The PDK used here is ASAP7 with modified .lib files: the timing, capacitance and power values were changed, while the .lef, .gds and wire RC files are unchanged. All results below are for the modified .lib, and differ from what the original PDK gives.

## src/rtl/actel_s2_exerciser_if.sv

```systemverilog
// Signal bundle between the S2 cell exerciser and its surroundings: run control,
// result reporting, and the stimulus/response wires of the cell under test.
interface actel_s2_exerciser_if;
  logic       start;
  logic       dut_out;
  logic       d00, d01, d10, d11;
  logic       a1, b1, a0, b0;
  logic       dut_clr;
  logic       busy;
  logic       done;
  logic       pass;
  logic [8:0] err_cnt;
  logic [7:0] first_err_vec;
  logic       first_err_valid;
  logic       clr_fail;

  modport master (
    input  start, dut_out,
    output d00, d01, d10, d11, a1, b1, a0, b0, dut_clr,
    output busy, done, pass, err_cnt, first_err_vec, first_err_valid, clr_fail
  );

  modport slave (
    output start, dut_out,
    input  d00, d01, d10, d11, a1, b1, a0, b0, dut_clr,
    input  busy, done, pass, err_cnt, first_err_vec, first_err_valid, clr_fail
  );
endinterface

```

## src/rtl/actel_s2_exerciser.sv

```systemverilog
// Exhaustive exerciser for an Actel S2 registered mux cell: sweeps all 256 input vectors
// and counts output mismatches. Define ACTEL_EXER_CLR_TEST_EN to add the cell-clear check.
module actel_s2_exerciser (
  input  logic                 clk,
  input  logic                 clr,
  actel_s2_exerciser_if.master bus
);

  typedef enum logic [2:0] {
    IDLE,
    RUN,
    FLUSH,
`ifdef ACTEL_EXER_CLR_TEST_EN
    CLRCHK,
`endif
    DONE
  } state_t;

  localparam logic [8:0] ERR_MAX = 9'd257;

  // Vector layout {d00,d01,d10,d11,a1,b1,a0,b0}; select = {a1|b1, a0&b0}
  function automatic logic expected_bit(input logic [7:0] v);
    logic [1:0] sel;
    sel = {v[3] | v[2], v[1] & v[0]};
    case (sel)
      2'b00:   return v[7];
      2'b01:   return v[6];
      2'b10:   return v[5];
      default: return v[4];
    endcase
  endfunction

  state_t     state_q, state_d;
  logic       phase_q, phase_d;
  logic [7:0] vec_q, vec_d;
  logic       vec_valid_q, vec_valid_d;
  logic [7:0] cmp_vec_q, cmp_vec_d;
  logic       cmp_valid_q, cmp_valid_d;
  logic       busy_q, busy_d;
  logic       done_q, done_d;
  logic       pass_q, pass_d;
  logic [8:0] err_cnt_q, err_cnt_d;
  logic [7:0] fev_q, fev_d;
  logic       fev_valid_q, fev_valid_d;
  logic       mismatch;
  logic       err_inc;
`ifdef ACTEL_EXER_CLR_TEST_EN
  logic       dut_clr_q, dut_clr_d;
  logic       clr_fail_q, clr_fail_d;
  logic       clr_bad;
`endif

  always_ff @(posedge clk or posedge clr) begin
    if (clr) begin
      state_q     <= IDLE;
      phase_q     <= 1'b0;
      vec_q       <= 8'h00;
      vec_valid_q <= 1'b0;
      cmp_vec_q   <= 8'h00;
      cmp_valid_q <= 1'b0;
      busy_q      <= 1'b0;
      done_q      <= 1'b0;
      pass_q      <= 1'b0;
      err_cnt_q   <= 9'd0;
      fev_q       <= 8'h00;
      fev_valid_q <= 1'b0;
`ifdef ACTEL_EXER_CLR_TEST_EN
      dut_clr_q   <= 1'b0;
      clr_fail_q  <= 1'b0;
`endif
    end else begin
      state_q     <= state_d;
      phase_q     <= phase_d;
      vec_q       <= vec_d;
      vec_valid_q <= vec_valid_d;
      cmp_vec_q   <= cmp_vec_d;
      cmp_valid_q <= cmp_valid_d;
      busy_q      <= busy_d;
      done_q      <= done_d;
      pass_q      <= pass_d;
      err_cnt_q   <= err_cnt_d;
      fev_q       <= fev_d;
      fev_valid_q <= fev_valid_d;
`ifdef ACTEL_EXER_CLR_TEST_EN
      dut_clr_q   <= dut_clr_d;
      clr_fail_q  <= clr_fail_d;
`endif
    end
  end

  always_comb begin
    state_d     = state_q;
    phase_d     = phase_q;
    vec_d       = 8'h00;
    vec_valid_d = 1'b0;
    pass_d      = pass_q;
    err_cnt_d   = err_cnt_q;
    fev_d       = fev_q;
    fev_valid_d = fev_valid_q;
    // The vector on the pins now is captured by the cell next edge and judged the edge after
    cmp_vec_d   = vec_q;
    cmp_valid_d = vec_valid_q;
    mismatch    = cmp_valid_q && (bus.dut_out != expected_bit(cmp_vec_q));
`ifdef ACTEL_EXER_CLR_TEST_EN
    dut_clr_d   = 1'b0;
    clr_fail_d  = clr_fail_q;
    clr_bad     = (state_q == CLRCHK) && phase_q && bus.dut_out;
    err_inc     = mismatch | clr_bad;
    if (clr_bad) clr_fail_d = 1'b1;
`else
    err_inc     = mismatch;
`endif

    if (err_inc && (err_cnt_q != ERR_MAX)) err_cnt_d = err_cnt_q + 9'd1;
    if (mismatch && !fev_valid_q) begin
      fev_d       = cmp_vec_q;
      fev_valid_d = 1'b1;
    end

    case (state_q)
      IDLE: begin
        if (bus.start) begin
          state_d     = RUN;
          vec_valid_d = 1'b1;
          pass_d      = 1'b0;
          err_cnt_d   = 9'd0;
          fev_d       = 8'h00;
          fev_valid_d = 1'b0;
`ifdef ACTEL_EXER_CLR_TEST_EN
          clr_fail_d  = 1'b0;
`endif
        end
      end
      RUN: begin
        if (vec_q == 8'hFF) begin
          state_d = FLUSH;
          phase_d = 1'b0;
        end else begin
          vec_d       = vec_q + 8'd1;
          vec_valid_d = 1'b1;
        end
      end
      FLUSH: begin
        phase_d = ~phase_q;
        if (phase_q) begin
`ifdef ACTEL_EXER_CLR_TEST_EN
          state_d   = CLRCHK;
          vec_d     = 8'hFF;
          dut_clr_d = 1'b1;
`else
          state_d   = DONE;
`endif
        end
      end
`ifdef ACTEL_EXER_CLR_TEST_EN
      CLRCHK: begin
        phase_d = ~phase_q;
        if (phase_q) state_d = DONE;
        else         vec_d   = 8'hFF;
      end
`endif
      DONE:    state_d = IDLE;
      default: state_d = IDLE;
    endcase

    busy_d = (state_d != IDLE);
    done_d = (state_d == DONE);
    if (state_d == DONE) pass_d = (err_cnt_d == 9'd0);
  end

  assign {bus.d00, bus.d01, bus.d10, bus.d11, bus.a1, bus.b1, bus.a0, bus.b0} = vec_q;
  assign bus.busy            = busy_q;
  assign bus.done            = done_q;
  assign bus.pass            = pass_q;
  assign bus.err_cnt         = err_cnt_q;
  assign bus.first_err_vec   = fev_q;
  assign bus.first_err_valid = fev_valid_q;
`ifdef ACTEL_EXER_CLR_TEST_EN
  assign bus.dut_clr         = dut_clr_q;
  assign bus.clr_fail        = clr_fail_q;
`else
  assign bus.dut_clr         = 1'b0;
  assign bus.clr_fail        = 1'b0;
`endif

endmodule

```

## src/flat_wrapper.sv

```systemverilog
// flat-port wrapper written by rule: the top's interface ports become plain ports
module actel_s2_exerciser_flat 
  (clk, clr, bus_start, bus_dut_out, bus_d00, bus_d01, bus_d10, bus_d11, bus_a1, bus_b1, bus_a0, bus_b0, bus_dut_clr, bus_busy, bus_done, bus_pass, bus_err_cnt, bus_first_err_vec, bus_first_err_valid, bus_clr_fail);
  actel_s2_exerciser_if bus_i ();
  input  logic clk;
  input  logic clr;
  input wire logic [$bits(bus_i.start)-1:0] bus_start;
  input wire logic [$bits(bus_i.dut_out)-1:0] bus_dut_out;
  output wire logic [$bits(bus_i.d00)-1:0] bus_d00;
  output wire logic [$bits(bus_i.d01)-1:0] bus_d01;
  output wire logic [$bits(bus_i.d10)-1:0] bus_d10;
  output wire logic [$bits(bus_i.d11)-1:0] bus_d11;
  output wire logic [$bits(bus_i.a1)-1:0] bus_a1;
  output wire logic [$bits(bus_i.b1)-1:0] bus_b1;
  output wire logic [$bits(bus_i.a0)-1:0] bus_a0;
  output wire logic [$bits(bus_i.b0)-1:0] bus_b0;
  output wire logic [$bits(bus_i.dut_clr)-1:0] bus_dut_clr;
  output wire logic [$bits(bus_i.busy)-1:0] bus_busy;
  output wire logic [$bits(bus_i.done)-1:0] bus_done;
  output wire logic [$bits(bus_i.pass)-1:0] bus_pass;
  output wire logic [$bits(bus_i.err_cnt)-1:0] bus_err_cnt;
  output wire logic [$bits(bus_i.first_err_vec)-1:0] bus_first_err_vec;
  output wire logic [$bits(bus_i.first_err_valid)-1:0] bus_first_err_valid;
  output wire logic [$bits(bus_i.clr_fail)-1:0] bus_clr_fail;
  assign bus_i.start = bus_start;
  assign bus_i.dut_out = bus_dut_out;
  assign bus_d00 = bus_i.d00;
  assign bus_d01 = bus_i.d01;
  assign bus_d10 = bus_i.d10;
  assign bus_d11 = bus_i.d11;
  assign bus_a1 = bus_i.a1;
  assign bus_b1 = bus_i.b1;
  assign bus_a0 = bus_i.a0;
  assign bus_b0 = bus_i.b0;
  assign bus_dut_clr = bus_i.dut_clr;
  assign bus_busy = bus_i.busy;
  assign bus_done = bus_i.done;
  assign bus_pass = bus_i.pass;
  assign bus_err_cnt = bus_i.err_cnt;
  assign bus_first_err_vec = bus_i.first_err_vec;
  assign bus_first_err_valid = bus_i.first_err_valid;
  assign bus_clr_fail = bus_i.clr_fail;
  actel_s2_exerciser u_core (.clk(clk), .clr(clr), .bus(bus_i));
endmodule
```

## config.mk

```make
export PLATFORM = asap7
export DESIGN_NAME = actel_s2_exerciser_flat
export DESIGN_NICKNAME = d
export VERILOG_FILES = /design/src/rtl/actel_s2_exerciser_if.sv /design/src/rtl/actel_s2_exerciser.sv /design/src/flat_wrapper.sv
export SDC_FILE = /design/constraint.sdc
export NUM_CORES = 1
export LEC_CHECK = 0
export BC_NLDM_LIB_FILES = /design/modified/asap7sc7p5t_AO_RVT_FF_nldm_211120.lib /design/modified/asap7sc7p5t_INVBUF_RVT_FF_nldm_220122.lib /design/modified/asap7sc7p5t_OA_RVT_FF_nldm_211120.lib /design/modified/asap7sc7p5t_SIMPLE_RVT_FF_nldm_211120.lib /design/modified/asap7sc7p5t_SEQ_RVT_FF_nldm_220123.lib
export BUFFER_PORTS_ARGS = -buffer_cell BUFx2_ASAP7_75t_R
export CORE_UTILIZATION = 60
export CORNER = BC
export CTS_BUF_LIST = BUFx8_ASAP7_75t_R
export CTS_CLUSTER_DIAMETER = 50
export DETAILED_ROUTE_END_ITERATION = 16
export PLACE_DENSITY = 0.85
export SLEW_MARGIN = 30
export SYNTH_ARGS = -nofsm -noshare
export SYNTH_HDL_FRONTEND = slang
export SYNTH_SLANG_ARGS = --single-unit
```

## constraint.sdc

```tcl
# times in ps, capacitances in fF
create_clock -name clk -period 590 [get_ports clk]
set_clock_uncertainty 5 [all_clocks]
set_input_delay 118 -clock clk [delete_from_list [all_inputs] [get_ports clk]]
set_output_delay 118 -clock clk [all_outputs]
set_load 1 [all_outputs]
```

## asap7_excerpts/config.mk

```make
# Some lines of asap7/config.mk
# The design's config.mk overrides what is set with ?=.
export DONT_USE_CELLS          = *x1p*_ASAP7* *xp*_ASAP7*
export DONT_USE_CELLS          += SDF* ICG*
export MIN_ROUTING_LAYER       ?= M2
export MIN_CLK_ROUTING_LAYER   ?= M4
export MAX_ROUTING_LAYER       ?= M7
```

## asap7_excerpts/tech.lef

```lef
# Some lines of asap7/lef/asap7_tech_1x_201209.lef
LAYER M2
  TYPE ROUTING ;
  DIRECTION HORIZONTAL ;
  WIDTH 0.018 ;
  PITCH 0.045 0.036 ;
END M2
LAYER M3
  TYPE ROUTING ;
  DIRECTION VERTICAL ;
  PITCH 0.036 ;
  WIDTH 0.018 ;
END M3
LAYER M4
  TYPE ROUTING ;
  DIRECTION HORIZONTAL ;
  PITCH 0.048 ;
  WIDTH 0.024 ;
END M4
LAYER M5
  TYPE ROUTING ;
  DIRECTION VERTICAL ;
  PITCH 0.048 ;
  WIDTH 0.024 ;
END M5
LAYER M6
  TYPE ROUTING ;
  DIRECTION HORIZONTAL ;
  PITCH 0.064 ;
  WIDTH 0.032 ;
END M6
LAYER M7
  TYPE ROUTING ;
  DIRECTION VERTICAL ;
  PITCH 0.064 ;
  WIDTH 0.032 ;
  TYPE ROUTING ;
  DIRECTION VERTICAL ;
END M7
# Some lines of asap7/lef/asap7sc7p5t_28_R_1x_220121a.lef
SITE asap7sc7p5t
  CLASS CORE ;
  SIZE 0.054 BY 0.270 ;
END asap7sc7p5t
```

## asap7_excerpts/setRC.tcl

```tcl
# Some lines of asap7/setRC.tcl
# Resistance in kohm and capacitance in fF, per um of wire. Final timing uses extracted values instead.
set_layer_rc -layer M2 -resistance 4.62311E-02 -capacitance 1.84542E-01
set_layer_rc -layer M3 -resistance 3.63251E-02 -capacitance 1.53955E-01
set_layer_rc -layer M4 -resistance 2.03083E-02 -capacitance 1.89434E-01
set_layer_rc -layer M5 -resistance 1.93005E-02 -capacitance 1.71593E-01
set_layer_rc -layer M6 -resistance 1.18619E-02 -capacitance 1.76146E-01
set_layer_rc -layer M7 -resistance 1.25311E-02 -capacitance 1.47030E-01
set_wire_rc -signal -resistance 3.23151E-02 -capacitance 1.73323E-01
set_wire_rc -clock -resistance 5.13971E-02 -capacitance 1.44549E-01
```

## asap7_excerpts/modified/cells.lib

```liberty
/* modified .lib: these are not the original PDK's values */
/* Excerpt of the modified library that the flow read. It holds, for a selection of cell families,
   the type with the most instances after synthesis of the first run. It also covers part of the
   worst setup path after synthesis of the first run. Delay tables are given for some arcs of that
   path, cut to the rows and columns near its slews and loads. Where several tables fit an arc's
   edges, the slowest sets its delay; tables that set no delay on this path are left out. Further
   tables are examples, with their first few index points only. All files have the units and
   conditions of the first. Everything else is left out. */
/* /design/modified/asap7sc7p5t_AO_RVT_FF_nldm_211120.lib (modified) */
library (asap7sc7p5t_AO_RVT_FF_nldm_211120) {
  delay_model : table_lookup;
  capacitive_load_unit (1,ff);
  leakage_power_unit : "1pW";
  time_unit : "1ps";
  voltage_unit : "1V";
  input_threshold_pct_fall : 50;
  input_threshold_pct_rise : 50;
  nom_voltage : 0.77;
  output_threshold_pct_fall : 50;
  output_threshold_pct_rise : 50;
  slew_lower_threshold_pct_fall : 10;
  slew_lower_threshold_pct_rise : 10;
  slew_upper_threshold_pct_fall : 90;
  slew_upper_threshold_pct_rise : 90;
  lu_table_template (delay_template_7x7_x1) {
    variable_1 : input_net_transition;
    variable_2 : total_output_net_capacitance;
  }
  cell (AO21x1_ASAP7_75t_R) {
    area : 0.08748;
    leakage_power () {
      value : 90.2166;
    }
    pin (Y) {
      direction : output;
      function : "(A1 * A2) + (B)";
    }
    pin (A1) {
      direction : input;
      capacitance : 0.545607;
      rise_capacitance : 0.545607;
      fall_capacitance : 0.538205;
    }
    pin (A2) {
      direction : input;
      capacitance : 0.558072;
      rise_capacitance : 0.558072;
      fall_capacitance : 0.557921;
    }
    pin (B) {
      direction : input;
      capacitance : 0.558327;
      rise_capacitance : 0.5516;
      fall_capacitance : 0.558327;
    }
  }
  cell (AO21x2_ASAP7_75t_R) {
    area : 0.10206;
    pin (Y) {
      direction : output;
      function : "(A1 * A2) + (B)";
      timing () {
        related_pin : "A1";
        timing_sense : positive_unate;
        timing_type : combinational;
        cell_fall (delay_template_7x7_x1) {
          index_1 ("10, 20, 40");
          index_2 ("1.44, 2.88");
          values ( \
            "17.7355, 20.0729", \
            "20.7292, 23.0262", \
            "25.6042, 27.9955" \
          );
        }
      }
      timing () {
        related_pin : "B";
        timing_sense : positive_unate;
        timing_type : combinational;
        when : "(!A1 * A2)";
        cell_fall (delay_template_7x7_x1) {
          index_1 ("5, 10");
          index_2 ("2.88, 5.76");
          values ( \
            "19.4223, 23.3037", \
            "20.4897, 24.368" \
          );
        }
      }
    }
    pin (A1) {
      direction : input;
      capacitance : 0.545279;
      rise_capacitance : 0.545279;
      fall_capacitance : 0.539358;
    }
    pin (A2) {
      direction : input;
      capacitance : 0.559291;
      rise_capacitance : 0.559224;
      fall_capacitance : 0.559291;
    }
    pin (B) {
      direction : input;
      capacitance : 0.559514;
      rise_capacitance : 0.553182;
      fall_capacitance : 0.559514;
    }
  }
  cell (AOI211x1_ASAP7_75t_R) {
    area : 0.17496;
    pin (Y) {
      direction : output;
      function : "(!A1 * !B * !C) + (!A2 * !B * !C)";
      timing () {
        related_pin : "C";
        timing_sense : negative_unate;
        timing_type : combinational;
        when : "(!A1 * A2 * !B)";
        cell_rise (delay_template_7x7_x1) {
          index_1 ("5, 10");
          index_2 ("0.72, 1.44, 2.88");
          values ( \
            "8.11103, 10.7813, 15.993", \
            "9.34073, 12.0265, 17.2582" \
          );
        }
      }
    }
    pin (A1) {
      direction : input;
      capacitance : 0.805878;
      rise_capacitance : 0.798248;
      fall_capacitance : 0.805878;
    }
    pin (A2) {
      direction : input;
      capacitance : 0.87736;
      rise_capacitance : 0.863445;
      fall_capacitance : 0.87736;
    }
    pin (B) {
      direction : input;
      capacitance : 0.858064;
      rise_capacitance : 0.843711;
      fall_capacitance : 0.858064;
    }
    pin (C) {
      direction : input;
      capacitance : 0.932518;
      rise_capacitance : 0.932518;
      fall_capacitance : 0.931066;
    }
  }
}
/* /design/modified/asap7sc7p5t_INVBUF_RVT_FF_nldm_220122.lib (modified) */
library (asap7sc7p5t_INVBUF_RVT_FF_nldm_211120) {
  lu_table_template (delay_template_7x7_x1) {
    variable_1 : input_net_transition;
    variable_2 : total_output_net_capacitance;
  }
  power_lut_template (power_template_7x7_x1) {
    variable_1 : input_transition_time;
    variable_2 : total_output_net_capacitance;
  }
  cell (BUFx2_ASAP7_75t_R) {
    area : 0.0729;
    leakage_power () {
      value : 82.6297;
    }
    pin (Y) {
      direction : output;
      function : "A";
    }
    pin (A) {
      direction : input;
      capacitance : 0.496256;
      rise_capacitance : 0.496256;
      fall_capacitance : 0.495967;
    }
  }
  cell (BUFx6f_ASAP7_75t_R) {
    area : 0.1458;
    pin (Y) {
      direction : output;
      function : "A";
      timing () {
        related_pin : "A";
        timing_sense : positive_unate;
        timing_type : combinational;
        cell_fall (delay_template_7x7_x1) {
          index_1 ("5, 10");
          index_2 ("2.88, 5.76");
          values ( \
            "10.4959, 11.9637", \
            "12.0286, 13.4857" \
          );
        }
      }
    }
    pin (A) {
      direction : input;
      capacitance : 1.14652;
      rise_capacitance : 1.14652;
      fall_capacitance : 1.14347;
    }
  }
  cell (INVx1_ASAP7_75t_R) {
    area : 0.04374;
    leakage_power () {
      value : 56.426;
    }
    pin (Y) {
      direction : output;
      function : "!A";
      timing () {
        related_pin : "A";
        timing_sense : negative_unate;
        timing_type : combinational;
        cell_rise (delay_template_7x7_x1) {
          index_1 ("5, 10");
          index_2 ("0.72, 1.44");
          values ( \
            "4.58177, 6.32393", \
            "5.88563, 7.80744" \
          );
        }
      }
      internal_power () {
        related_pin : "A";
        rise_power (power_template_7x7_x1) {
          index_1 ("5, 10");
          index_2 ("0.72, 1.44");
          values ( \
            "0.159236, 0.163999", \
            "0.153317, 0.156183" \
          );
        }
      }
    }
    pin (A) {
      direction : input;
      capacitance : 0.704227;
      rise_capacitance : 0.704188;
      fall_capacitance : 0.704227;
    }
  }
}
/* /design/modified/asap7sc7p5t_OA_RVT_FF_nldm_211120.lib (modified) */
library (asap7sc7p5t_OA_RVT_FF_nldm_211120) {
  lu_table_template (delay_template_7x7_x1) {
    variable_1 : input_net_transition;
    variable_2 : total_output_net_capacitance;
  }
  cell (OA211x2_ASAP7_75t_R) {
    area : 0.11664;
    leakage_power () {
      value : 147.226;
    }
    pin (Y) {
      direction : output;
      function : "(A1 * B * C) + (A2 * B * C)";
      timing () {
        related_pin : "B";
        timing_sense : positive_unate;
        timing_type : combinational;
        when : "(A1 * A2 * C)";
        cell_fall (delay_template_7x7_x1) {
          index_1 ("5, 10");
          index_2 ("1.44, 2.88");
          values ( \
            "22.7581, 25.3203", \
            "24.1675, 26.7268" \
          );
        }
      }
    }
    pin (A1) {
      direction : input;
      capacitance : 0.551989;
      rise_capacitance : 0.547372;
      fall_capacitance : 0.551989;
    }
    pin (A2) {
      direction : input;
      capacitance : 0.581827;
      rise_capacitance : 0.581468;
      fall_capacitance : 0.581827;
    }
    pin (B) {
      direction : input;
      capacitance : 0.445757;
      rise_capacitance : 0.445757;
      fall_capacitance : 0.438897;
    }
    pin (C) {
      direction : input;
      capacitance : 0.456206;
      rise_capacitance : 0.456206;
      fall_capacitance : 0.447925;
    }
  }
}
/* /design/modified/asap7sc7p5t_SIMPLE_RVT_FF_nldm_211120.lib (modified) */
library (asap7sc7p5t_SIMPLE_RVT_FF_nldm_250407) {
  lu_table_template (delay_template_7x7) {
    variable_1 : input_net_transition;
    variable_2 : total_output_net_capacitance;
  }
  power_lut_template (power_template_7x7) {
    variable_1 : input_transition_time;
    variable_2 : total_output_net_capacitance;
  }
  cell (AND3x1_ASAP7_75t_R) {
    area : 0.08748;
    cell_leakage_power : 78.6684;
    leakage_power () {
      value : 78.6684;
    }
    pin (Y) {
      direction : output;
      function : "(A * B * C)";
    }
    pin (A) {
      direction : input;
      capacitance : 0.574923;
      rise_capacitance : 0.574131;
      fall_capacitance : 0.574923;
    }
    pin (B) {
      direction : input;
      capacitance : 0.538953;
      rise_capacitance : 0.538953;
      fall_capacitance : 0.529123;
    }
    pin (C) {
      direction : input;
      capacitance : 0.567967;
      rise_capacitance : 0.567967;
      fall_capacitance : 0.557461;
    }
  }
  cell (AND5x1_ASAP7_75t_R) {
    area : 0.11664;
    pin (Y) {
      direction : output;
      function : "(A * B * C * D * E)";
      timing () {
        related_pin : "C";
        timing_sense : positive_unate;
        timing_type : combinational;
        cell_rise (delay_template_7x7) {
          index_1 ("10, 20");
          index_2 ("5.76, 11.52");
          values ( \
            "38.1624, 52.3317", \
            "39.5519, 53.7146" \
          );
        }
      }
    }
    pin (A) {
      direction : input;
      capacitance : 0.497887;
      rise_capacitance : 0.496244;
      fall_capacitance : 0.497887;
    }
    pin (B) {
      direction : input;
      capacitance : 0.458514;
      rise_capacitance : 0.458514;
      fall_capacitance : 0.449599;
    }
    pin (C) {
      direction : input;
      capacitance : 0.457271;
      rise_capacitance : 0.457271;
      fall_capacitance : 0.447561;
    }
    pin (D) {
      direction : input;
      capacitance : 0.456988;
      rise_capacitance : 0.456988;
      fall_capacitance : 0.446745;
    }
    pin (E) {
      direction : input;
      capacitance : 0.493156;
      rise_capacitance : 0.493156;
      fall_capacitance : 0.482149;
    }
  }
  cell (NAND2x1_ASAP7_75t_R) {
    area : 0.08748;
    cell_leakage_power : 71.5623;
    leakage_power () {
      value : 71.5623;
    }
    pin (Y) {
      direction : output;
      function : "(!A) + (!B)";
      timing () {
        related_pin : "A";
        timing_sense : negative_unate;
        timing_type : combinational;
        cell_rise (delay_template_7x7) {
          index_1 ("5, 10");
          index_2 ("0.72, 1.44");
          values ( \
            "9.07328, 11.4159", \
            "10.991, 13.3476" \
          );
        }
      }
      internal_power () {
        related_pin : "B";
        rise_power (power_template_7x7) {
          index_1 ("5, 10, 20");
          index_2 ("0.72, 1.44, 2.88");
          values ( \
            "0.261582, 0.285994, 0.30833", \
            "0.238578, 0.259758, 0.284393", \
            "0.230446, 0.243116, 0.260114" \
          );
        }
      }
    }
    pin (A) {
      direction : input;
      capacitance : 0.755286;
      rise_capacitance : 0.755286;
      fall_capacitance : 0.731717;
    }
    pin (B) {
      direction : input;
      capacitance : 0.756385;
      rise_capacitance : 0.755258;
      fall_capacitance : 0.756385;
    }
  }
  cell (NOR2x1_ASAP7_75t_R) {
    area : 0.08748;
    cell_leakage_power : 66.9744;
    leakage_power () {
      value : 66.9744;
    }
    pin (Y) {
      direction : output;
      function : "(!A * !B)";
      timing () {
        related_pin : "A";
        timing_sense : negative_unate;
        timing_type : combinational;
        cell_rise (delay_template_7x7) {
          index_1 ("5, 10, 20");
          index_2 ("0.72, 1.44");
          values ( \
            "8.92376, 11.4083", \
            "10.5267, 13.0905", \
            "12.5917, 15.6485" \
          );
        }
      }
    }
    pin (A) {
      direction : input;
      capacitance : 1.03497;
      rise_capacitance : 1.00011;
      fall_capacitance : 1.03497;
    }
    pin (B) {
      direction : input;
      capacitance : 1.04898;
      rise_capacitance : 1.04898;
      fall_capacitance : 1.04712;
    }
  }
  cell (OR2x4_ASAP7_75t_R) {
    area : 0.11664;
    pin (Y) {
      direction : output;
      function : "(A) + (B)";
      timing () {
        related_pin : "B";
        timing_sense : positive_unate;
        timing_type : combinational;
        cell_fall (delay_template_7x7) {
          index_1 ("5, 10");
          index_2 ("2.88, 5.76");
          values ( \
            "19.2214, 21.6365", \
            "20.4981, 22.91" \
          );
        }
      }
    }
    pin (A) {
      direction : input;
      capacitance : 0.446952;
      rise_capacitance : 0.437412;
      fall_capacitance : 0.446952;
    }
    pin (B) {
      direction : input;
      capacitance : 0.4461;
      rise_capacitance : 0.4461;
      fall_capacitance : 0.445651;
    }
  }
  cell (OR3x1_ASAP7_75t_R) {
    area : 0.08748;
    cell_leakage_power : 118.675;
    leakage_power () {
      value : 118.675;
    }
    pin (Y) {
      direction : output;
      function : "(A) + (B) + (C)";
    }
    pin (A) {
      direction : input;
      capacitance : 0.509882;
      rise_capacitance : 0.509882;
      fall_capacitance : 0.508924;
    }
    pin (B) {
      direction : input;
      capacitance : 0.478286;
      rise_capacitance : 0.469139;
      fall_capacitance : 0.478286;
    }
    pin (C) {
      direction : input;
      capacitance : 0.504089;
      rise_capacitance : 0.493867;
      fall_capacitance : 0.504089;
    }
  }
  cell (TIEHIx1_ASAP7_75t_R) {
    area : 0.04374;
    cell_leakage_power : 1.15889;
    leakage_power () {
      value : 1.15889;
    }
    pin (H) {
      direction : output;
      function : "1";
    }
  }
  cell (XNOR2x2_ASAP7_75t_R) {
    area : 0.16038;
    cell_leakage_power : 208.393;
    leakage_power () {
      value : 208.393;
    }
    pin (Y) {
      direction : output;
      function : "(A * B) + (!A * !B)";
      timing () {
        related_pin : "A";
        timing_sense : non_unate;
        timing_type : combinational;
        cell_rise (delay_template_7x7) {
          index_1 ("5, 10");
          index_2 ("1.44, 2.88");
          values ( \
            "27.1632, 30.1335", \
            "28.6768, 31.6542" \
          );
        }
      }
    }
    pin (A) {
      direction : input;
      capacitance : 0.865792;
      rise_capacitance : 0.860664;
      fall_capacitance : 0.865792;
    }
    pin (B) {
      direction : input;
      capacitance : 0.811472;
      rise_capacitance : 0.811472;
      fall_capacitance : 0.734574;
    }
  }
}
/* /design/modified/asap7sc7p5t_SEQ_RVT_FF_nldm_220123.lib (modified) */
library (asap7sc7p5t_SEQ_RVT_FF_nldm_220123) {
  lu_table_template (delay_template_7x7) {
    variable_1 : input_net_transition;
    variable_2 : total_output_net_capacitance;
  }
  power_lut_template (passive_power_template_7x1) {
    variable_1 : input_transition_time;
  }
  cell (DFFASRHQNx1_ASAP7_75t_R) {
    area : 0.37908;
    leakage_power () {
      value : 270.753;
    }
    pin (QN) {
      direction : output;
      function : "IQN";
      timing () {
        related_pin : "CLK";
        timing_sense : non_unate;
        timing_type : rising_edge;
        cell_rise (delay_template_7x7) {
          index_1 ("5, 10, 20");
          index_2 ("0.72, 1.44");
          values ( \
            "51.352, 56.2614", \
            "53.458, 58.3814", \
            "57.2219, 62.1458" \
          );
        }
      }
    }
    pin (CLK) {
      direction : input;
      capacitance : 0.503152;
      rise_capacitance : 0.503152;
      fall_capacitance : 0.502958;
      internal_power () {
        when : "(!D * !RESETN * !SETN * !QN)";
        rise_power (passive_power_template_7x1) {
          index_1 ("5, 10");
          values ( \
            "0.28767, 0.283508" \
          );
        }
      }
    }
    pin (D) {
      direction : input;
      capacitance : 0.623429;
      rise_capacitance : 0.623429;
      fall_capacitance : 0.620511;
    }
    pin (RESETN) {
      direction : input;
      capacitance : 0.802909;
      rise_capacitance : 0.802909;
      fall_capacitance : 0.800303;
    }
    pin (SETN) {
      direction : input;
      capacitance : 1.16446;
      rise_capacitance : 1.16211;
      fall_capacitance : 1.16446;
    }
    ff (IQN,IQNN) {
      clear : "!SETN";
      clocked_on : "CLK";
      next_state : "!D";
      preset : "!RESETN";
    }
  }
}
```

The following results are with the modified .lib, not the original.
; Cells and area after synthesis of the first run, for the excerpt's cell types
[synth_cell_usage]
columns = lib_cell, n, total_area_um2
row1 = INVx1, 50, 2.187
row2 = DFFASRHQNx1, 42, 15.921
row3 = NAND2x1, 16, 1.400
row4 = OR3x1, 12, 1.050
row5 = AND3x1, 11, 0.962
row6 = OA211x2, 9, 1.050
row7 = BUFx2, 6, 0.437
row8 = XNOR2x2, 4, 0.642
row9 = AO21x1, 4, 0.350
row10 = AOI211x1, 2, 0.350
row11 = OR2x4, 2, 0.233
row12 = AO21x2, 2, 0.204
row13 = NOR2x1, 2, 0.175
row14 = BUFx6f, 1, 0.146
row15 = AND5x1, 1, 0.117
row16 = TIEHIx1, 1, 0.044
row17 = types not in the excerpt (15), 34, 3.849
row18 = total, 199, 29.116

; Worst setup path after synthesis of the first run, arc by arc
; Ideal clock, no wire load.
[synth_path_start]
path_kind = input -> register
input_arrival_ps = 118.0
[synth_path_arcs]
columns = lib_cell, arc, edge_in_out, in_slew_ps, load_cap_fF, arc_delay_ps
row1 = OR2x4, B -> Y, fall -> fall, 0.0, 1.42, 16.7
row2 = AO21x2, B -> Y, fall -> fall, 7.5, 2.90, 20.0
row3 = AO21x2, A1 -> Y, fall -> fall, 11.0, 2.20, 19.3
row4 = OA211x2, B -> Y, fall -> fall, 9.5, 1.14, 23.5
row5 = BUFx6f, A -> Y, fall -> fall, 9.4, 1.55, 11.2
row6 = AOI211x1, C -> Y, fall -> rise, 4.2, 0.46, 6.9
row7 = AND5x1, C -> Y, rise -> rise, 11.0, 1.01, 26.6
row8 = AO31x2, A3 -> Y, rise -> rise, 12.5, 0.62, 14.5
[synth_capture]
t_arrival_ps = 256.7
required_time_ps = 564.6
setup_slack_ps = 307.9

The following results are with the modified .lib, not the original.
==> results of run 1 <==
-- registers in the layout (all words and copies together), names as in the netlist --
signal / cells
u_core.phase_q: 1
u_core.bus.busy: 1
u_core.bus.done: 1
u_core.cmp_valid_d: 1
u_core.bus.first_err_vec: 8
u_core.bus.err_cnt: 9
u_core.state_q: 2
u_core.cmp_vec_q: 8
u_core.cmp_valid_q: 1
u_core.cmp_vec_d: 8
u_core.bus.first_err_valid: 1
u_core.bus.pass: 1
-- power groups by stage --
stage          sequential, mW  clock, mW  combinational [mW]
2_1_floorplan           0.138          0               0.126
3_3_place_gp            0.141          0               0.151
3_5_place_dp            0.141          0               0.152
4_1_cts                 0.140     0.0783               0.153
5_1_grt                 0.142     0.0812               0.159
6_report                0.140     0.0776               0.152
-- cell families after synthesis --
| kind of cell | Yosys count | synth area share (%) |
|---|---|---|
| AOI/OAI and AO/OA | 31 | 13.07 |
| and+or+nand+nor | 61 | 19.38 |
| buffers and inverters | 58 | 9.815 |
| xor gates and xnor gates | 5 | 2.754 |
| DFF | 42 | 54.68 |
| other | 2 | 0.3005 |
-- synthesized netlist by cell type, types with 2 or more instances --
library cell	number	area [sq um]
INVx1	50	2.187
DFFASRHQNx1	42	15.92
NAND2x1	16	1.400
OR3x1	12	1.050
AND3x1	11	0.9623
OA211x2	9	1.050
BUFx2	6	0.4374
OR2x2	6	0.5249
OAI21x1	5	0.5832
AND2x2	4	0.3499
AO21x1	4	0.3499
OA21x2	4	0.4082
XNOR2x2	4	0.6415
AND4x1	3	0.3062
AO21x2	2	0.2041
AOI211x1	2	0.3499
AOI21x1	2	0.2333
NAND3x1	2	0.3208
NOR2x1	2	0.1750
OR2x4	2	0.2333
-- path summary, 6_finish.rpt --
kind                                      from                   to  slack [ps]  depth (start not counted)
max reg2reg                u_core.cmp_vec_q[1]      u_core.bus.pass         316                          8
min in group asynchronous                  clr      u_core.bus.done          93                          2
min reg2reg                 u_core.cmp_valid_d   u_core.cmp_valid_q          37                          1
max in group asynchronous                  clr  u_core.cmp_vec_q[4]         462                          2
min                         u_core.cmp_valid_d   u_core.cmp_valid_q          37                          1
max                        u_core.cmp_vec_q[1]      u_core.bus.pass         316                          8
-- cell type report --
class | instances | share of cell area [%]
Clock buffer | 5 | 2.488
Clock inverter | 3 | 0.5804
Inverter | 50 | 6.260
Multi-Input combinational cell | 97 | 29.15
Sequential cell | 42 | 45.27
Tap cell | 50 | 4.146
Tie cell | 44 | 5.473
Timing Repair Buffer | 32 | 6.633
-- metal layers --
layer	wire (microns)	global-route usage [%]
M5	22	3.242
M3	218	14.73
M4	52	2.938
M6	0	0
M2	154	15.51
M7	0	0
-- stage by stage --
stage	hold WS [ps]	worst slack, ps	util (%)
floorplan	35.73	307.9	-
global placement	36.64	298.8	73.03
detailed placement	36.71	296.1	73.03
CTS	36.84	314.7	75.34
global route	38.11	306.5	75.38
finish	36.89	316.1	75.38
==> summary.txt, run 1 <==
leakage: 20.81 nW
1st-iter DRT viols: 57
CTS tree: built
Clock transition at path regs: 11 ps
CP max FO: 6
CP cell instances: NOR2x1 -> AO221x2 -> AOI211x1 -> OAI21x1 -> XNOR2x2 -> NAND2x1 -> AND5x1 -> AO31x2
# setup viols final: 0
register area share after synthesis: 54.68%
nature of the critical path startpoint: flip-flop
CTS Buf Count: 5
io pins: 35
switching part of the total: 32.96%
DRT Wirelength: 448 microns
global-route wire length before repair: 740 microns
Placement Cell Area: 34.07 sq um
FFs w/ async S/R, synth: 100.0%
Sw Pwr: 121.6 uW
outcome: finished clean
Total GRT Usage: 7.395%
slew at the pin closest to its max-slew limit: 114.6 ps
WP data required: 599 ps
Area Overhead vs Synth: 20.78%
Initial Util: 62.41%
relative slew slack: 64.20%
vias per inst: 5.824
sequential power share: 37.9%
total grt overflow: 0
slowest stage delay, CP: 70 ps
core area: 46.66 sq um
post_cts resized: 0
P_int: 247.4 uW
max frequency: 3652 MHz
largest net degree at the start of global routing: 43
final hold vios: 0
Synth warnings: 1
most common cell after layout, fill and taps aside: INVx1
total die area: 80.39 sq um
HP Class: reg2reg
Fillers: 233
count of cell types in the netlist: 31
worst path arrival time: 283 ps
Sequential Area: 15.92 sq um
DRT antenna net count: 0
# diodes: 0
drt drc: 0
syn_area_per_cell: 0.1463 sq um
Final Instance Area: 35.17 sq um
CP Capture Type: flip-flop
CP Class: reg2reg
final RePlAce weighted congestion: 0.4997
Top FF cell, synth: DFFASRHQNx1
FF+latch count, synth: 42
maxcap violations: 0
area occupied by multi-input gates: 10.25 sq um
wire per inst: 1.387 microns
num rows: 25
CP top delay family: compound AO/OA/AOI/OAI gates
Slowest cell on crit path: DFFASRHQNx1
Syn Std Cell Area: 29.12 sq um
min Tclk post-route: 273.9 ps
placed cell count: 315
share of cells above drive strength 1: 27.84%
die width: 8.966 microns
post-CTS setup buffers: 0
commonest non-fill, non-tap cells in the layout: 50 x INVx1, 42 x DFFASRHQNx1, 42 x TIEHIx1
H-Tree Depth: 2
Comb pwr share: 41.1%
Buf/Inv on CP: 0
Synth Instances: 199
Layout Nets: 276
drt first pass iters: 4
CTS Sinks: 42
Final Max Slew Viols: 0
VDD IR max: 0.001997 V
period utilization: 46.42%
Total Neg Setup Slack: 0 ps
worst skew pair latency: 32 ps
Post-Layout Cell Count: 323
root buf cell: BUFx8
total power: 369.1 uW
DP Wirelength: 347.1 microns
clock network fraction of total power: 21.0%
vias in the first global route: 1,679
RSZ-0062 raised after global routing: false
hold_buf cts: 0
Clock Tree Buf Depth: 2
Port Buffer Count: 32
P per Cell Area: 10,500 mW/mm^2
routed vias: 1,881
Chip Height: 8.966 microns
Power figures use the tool's default switching activity.
==> inputs of run 2 (changes only) <==
--- a/config.mk
+++ b/config.mk
@@ -5,14 +5,15 @@
 export SDC_FILE = /design/constraint.sdc
 export NUM_CORES = 1
 export LEC_CHECK = 0
+export ABC_AREA = 1
 export BC_NLDM_LIB_FILES = /design/modified/asap7sc7p5t_AO_RVT_FF_nldm_211120.lib /design/modified/asap7sc7p5t_INVBUF_RVT_FF_nldm_220122.lib /design/modified/asap7sc7p5t_OA_RVT_FF_nldm_211120.lib /design/modified/asap7sc7p5t_SIMPLE_RVT_FF_nldm_211120.lib /design/modified/asap7sc7p5t_SEQ_RVT_FF_nldm_220123.lib
 export BUFFER_PORTS_ARGS = -buffer_cell BUFx2_ASAP7_75t_R
-export CORE_UTILIZATION = 60
+export CORE_UTILIZATION = 59
 export CORNER = BC
 export CTS_BUF_LIST = BUFx8_ASAP7_75t_R
 export CTS_CLUSTER_DIAMETER = 50
 export DETAILED_ROUTE_END_ITERATION = 16
-export PLACE_DENSITY = 0.85
+export PLACE_DENSITY = 0.83
 export SLEW_MARGIN = 30
 export SYNTH_ARGS = -nofsm -noshare
 export SYNTH_HDL_FRONTEND = slang
==> constraint.sdc (replaced) <==
# times in ps, capacitances in fF
create_clock -name clk -period 265 [get_ports clk]
set_clock_uncertainty 5 [all_clocks]
set_input_delay 53 -clock clk [delete_from_list [all_inputs] [get_ports clk]]
set_output_delay 53 -clock clk [all_outputs]
set_load 1 [all_outputs]
The following results are with the modified .lib, not the original.
==> summary.txt, run 2 <==
Placement Cell Area: 37.34 sq um (+9.6%)
die width: 9.333 microns (+4.1%)
worst skew pair latency: 33 ps (about the same)
r2r setup slk: 9 ps (-307 ps)
DP Wirelength: 421.7 microns (+21%)
core area: 51.18 sq um (+9.7%)
H-Tree Depth: 2 (unchanged)
Area Overhead vs Synth: 22.38%
count leader, synth: INVx1
outcome: finished clean
slowest stage delay, CP: 72 ps (+2 ps)
syn_area_per_cell: 0.1379 sq um (-5.7%)
clock network fraction of total power: 32.6% (+12 points)
global-route wire length before repair: 898 microns (+21%)
nature of the critical path startpoint: flip-flop
P per Cell Area: 14,300 mW/mm^2 (+36%)
Sequential Area: 15.92 sq um (unchanged)
Port Buffer Count: 32 (unchanged)
share of cells above drive strength 1: 26.75% (-1.1 points)
num rows: 26 (+4.0%)
Synth warnings: 1 (unchanged)
final RePlAce weighted congestion: 0.5448 (+9.0%)
CTS tree: built
worst r2r path cells: 10 (+2)
CTS Sinks: 42 (unchanged)
register area share after synthesis: 50.18% (-4.5 points)
Layout Nets: 317 (+15%)
worst r2r src: u_core.cmp_vec_q[1]
Chip Height: 9.333 microns (+4.1%)
relative slew slack: 70.16% (+6.0 points)
1st-iter DRT viols: 48 (-16%)
hold_ws: 23.59 ps (-13.30 ps)
Syn Std Cell Area: 31.73 sq um (+9.0%)
capturing point of the worst reg2reg path: u_core.bus.pass
max frequency: 3907 MHz (+7.0%)
RSZ-0062 raised after global routing: false
Synth Instances: 230 (+16%)
io pins: 35 (unchanged)
maxcap violations: 0 (unchanged)
largest net degree at the start of global routing: 43 (unchanged)
sequential power share: 35.9% (-2.0 points)
Final Max Slew Viols: 0 (unchanged)
Top FF cell, synth: DFFASRHQNx1
vias in the first global route: 2,023 (+20%)
total power: 555.4 uW (+50%)
Post-synth top cells: 57 x INVx1, 42 x DFFASRHQNx1, 16 x AND3x1, 16 x AOI21x1
Total Neg Setup Slack: 0 ps (unchanged)
period utilization: 96.58% (+50 points)
min Tclk post-route: 255.9 ps (-17.91 ps)
cell repeated most along the worst path: OAI21x1
CTS Buf Count: 5 (unchanged)
Initial Util: 61.99% (-0.41 points)
switching part of the total: 35.97% (+3.0 points)
vias per inst: 6.134 (+5.3%)
commonest non-fill, non-tap cells in the layout: 56 x INVx1, 42 x DFFASRHQNx1, 42 x TIEHIx1
area occupied by multi-input gates: 12.51 sq um (+22%)
total die area: 87.10 sq um (+8.4%)
# diodes: 0 (unchanged)
max reg flops: 9 (unchanged)
Slowest cell on crit path: DFFASRHQNx1
FF+latch count, synth: 42 (unchanged)
slew at the pin closest to its max-slew limit: 95.50 ps (-19.07 ps)
worst path arrival time: 265 ps (-18 ps)
Total GRT Usage: 7.853% (+0.46 points)
CP max FO: 6 (unchanged)
leakage: 26.13 nW (+26%)
Comb pwr share: 31.6% (-9.5 points)
synth top area cells: DFFASRHQNx1 50%, INVx1 7.9%, AOI21x1 5.9%
Clock transition at path regs: 12 ps (about the same)
# setup viols final: 0 (unchanged)
routed vias: 2,245 (+19%)
Clock Tree Buf Depth: 2 (unchanged)
drt first pass iters: 4 (unchanged)
wire length on M2: 184 microns (+19%)
HP Class: in2async
CP Capture Type: flip-flop
WP data required: 274 ps (-325 ps)
count of cell types in the netlist: 27 (-13%)
Sw Pwr: 199.8 uW (+64%)
CP Class: reg2reg
P_int: 355.6 uW (+44%)
leading area contributor after synthesis: DFFASRHQNx1
VDD IR max: 0.003769 V (+89%)
total grt overflow: 0 (unchanged)
DR WL M3: 292 microns (+34%)
M4 wire length: 59 microns (+13%)
Fillers: 267 (+15%)
CP cell instances: NOR2x2 -> NAND2x1 -> OAI21x1 -> OAI21x1 -> NAND3x1 -> OAI21x1 -> NAND2x1 -> AND3x1 -> NAND2x1 -> OAI21x1
DRT antenna net count: 0 (unchanged)
setup ws final: 9.052 ps (-307.1 ps)
Final Instance Area: 38.83 sq um (+10%)
DP Worst Slack: 7.425 ps (-288.6 ps)
most common cell after layout, fill and taps aside: INVx1
DRT Wirelength: 553 microns (+23%)
wire per inst: 1.511 microns (+8.9%)
root buf cell: BUFx8
final hold vios: 0 (unchanged)
FFs w/ async S/R, synth: 100.0% (unchanged)
Yosys top cell area share: 50.18% (-4.5 points)
drt drc: 0 (unchanged)
hold_buf cts: 0 (unchanged)
## run 2: final cells by class
class                   count  area share, %
flip-flops and latches     42          41.01
well taps                  52          3.905
clock inverters             3         0.6384
clock buffers               5          2.253
repair buffers             42          8.261
multi-input cells         119          32.22
inverters                  59          6.759
tie cells                  44          4.957
## run 2: logic make-up after synthesis
| group | count (synthesis) | synth area share, % |
|---|---|---|
| AOI/OAI and AO/OA | 54 | 18.89 |
| buffers and inverters | 67 | 10.11 |
| DFF | 42 | 50.18 |
| other | 2 | 0.2757 |
| and+or+nand+nor | 65 | 20.54 |
## run 2: critical path: cells and delay by family (launching register included)
kind	cells	cell delay (ps)
simple gates	6	106
flops	1	72
compound gates	4	52
## run 2: timing repair
| action | CTS | global route |
|---|---|---|
| setup endpoints to repair | 0 | 1 |
| setup buffers | 0 | 4 |
| gates resized for setup | 0 | 1 |
## run 2: layer usage
metal / global-route usage, % / vias to the layer above / share of wire [%]
M7: 0 / - / 0
M2: 16.74 / 1237 / 33
M3: 16.47 / 140 / 53
M4: 2.907 / 25 / 11
M1: - / 843 / -
M5: 2.203 / 0 / 3.1
M6: 0 / 0 / 0
## run 2: worst max path at each step
stage,from,to,slack [ps],cells after the start
floorplan,u_core.cmp_vec_q[2],u_core.bus.first_err_vec[0],18,11
global placement,u_core.cmp_vec_q[0],u_core.bus.pass,12,11
detailed placement,u_core.cmp_vec_q[0],u_core.bus.pass,7,11
CTS,u_core.cmp_vec_q[0],u_core.bus.pass,5,11
global route,u_core.cmp_vec_q[1],u_core.bus.pass,0.1,10
finish,u_core.cmp_vec_q[1],u_core.bus.pass,9,10
## run 2: stage by stage
stage	util, %	std cells
after floorplan	-	272
after global placement	72.96	354
after detailed placement	72.96	354
after CTS	75.16	362
after global routing	75.87	366
final	75.87	366
## run 2: power groups by stage
stage / sequential, mW / clock [mW] / combinational, mW
2_1_floorplan: 0.205 / 0 / 0.123
6_report: 0.199 / 0.181 / 0.175
4_1_cts: 0.199 / 0.181 / 0.174
3_3_place_gp: 0.202 / 0 / 0.173
3_5_place_dp: 0.203 / 0 / 0.174
5_1_grt: 0.201 / 0.188 / 0.184
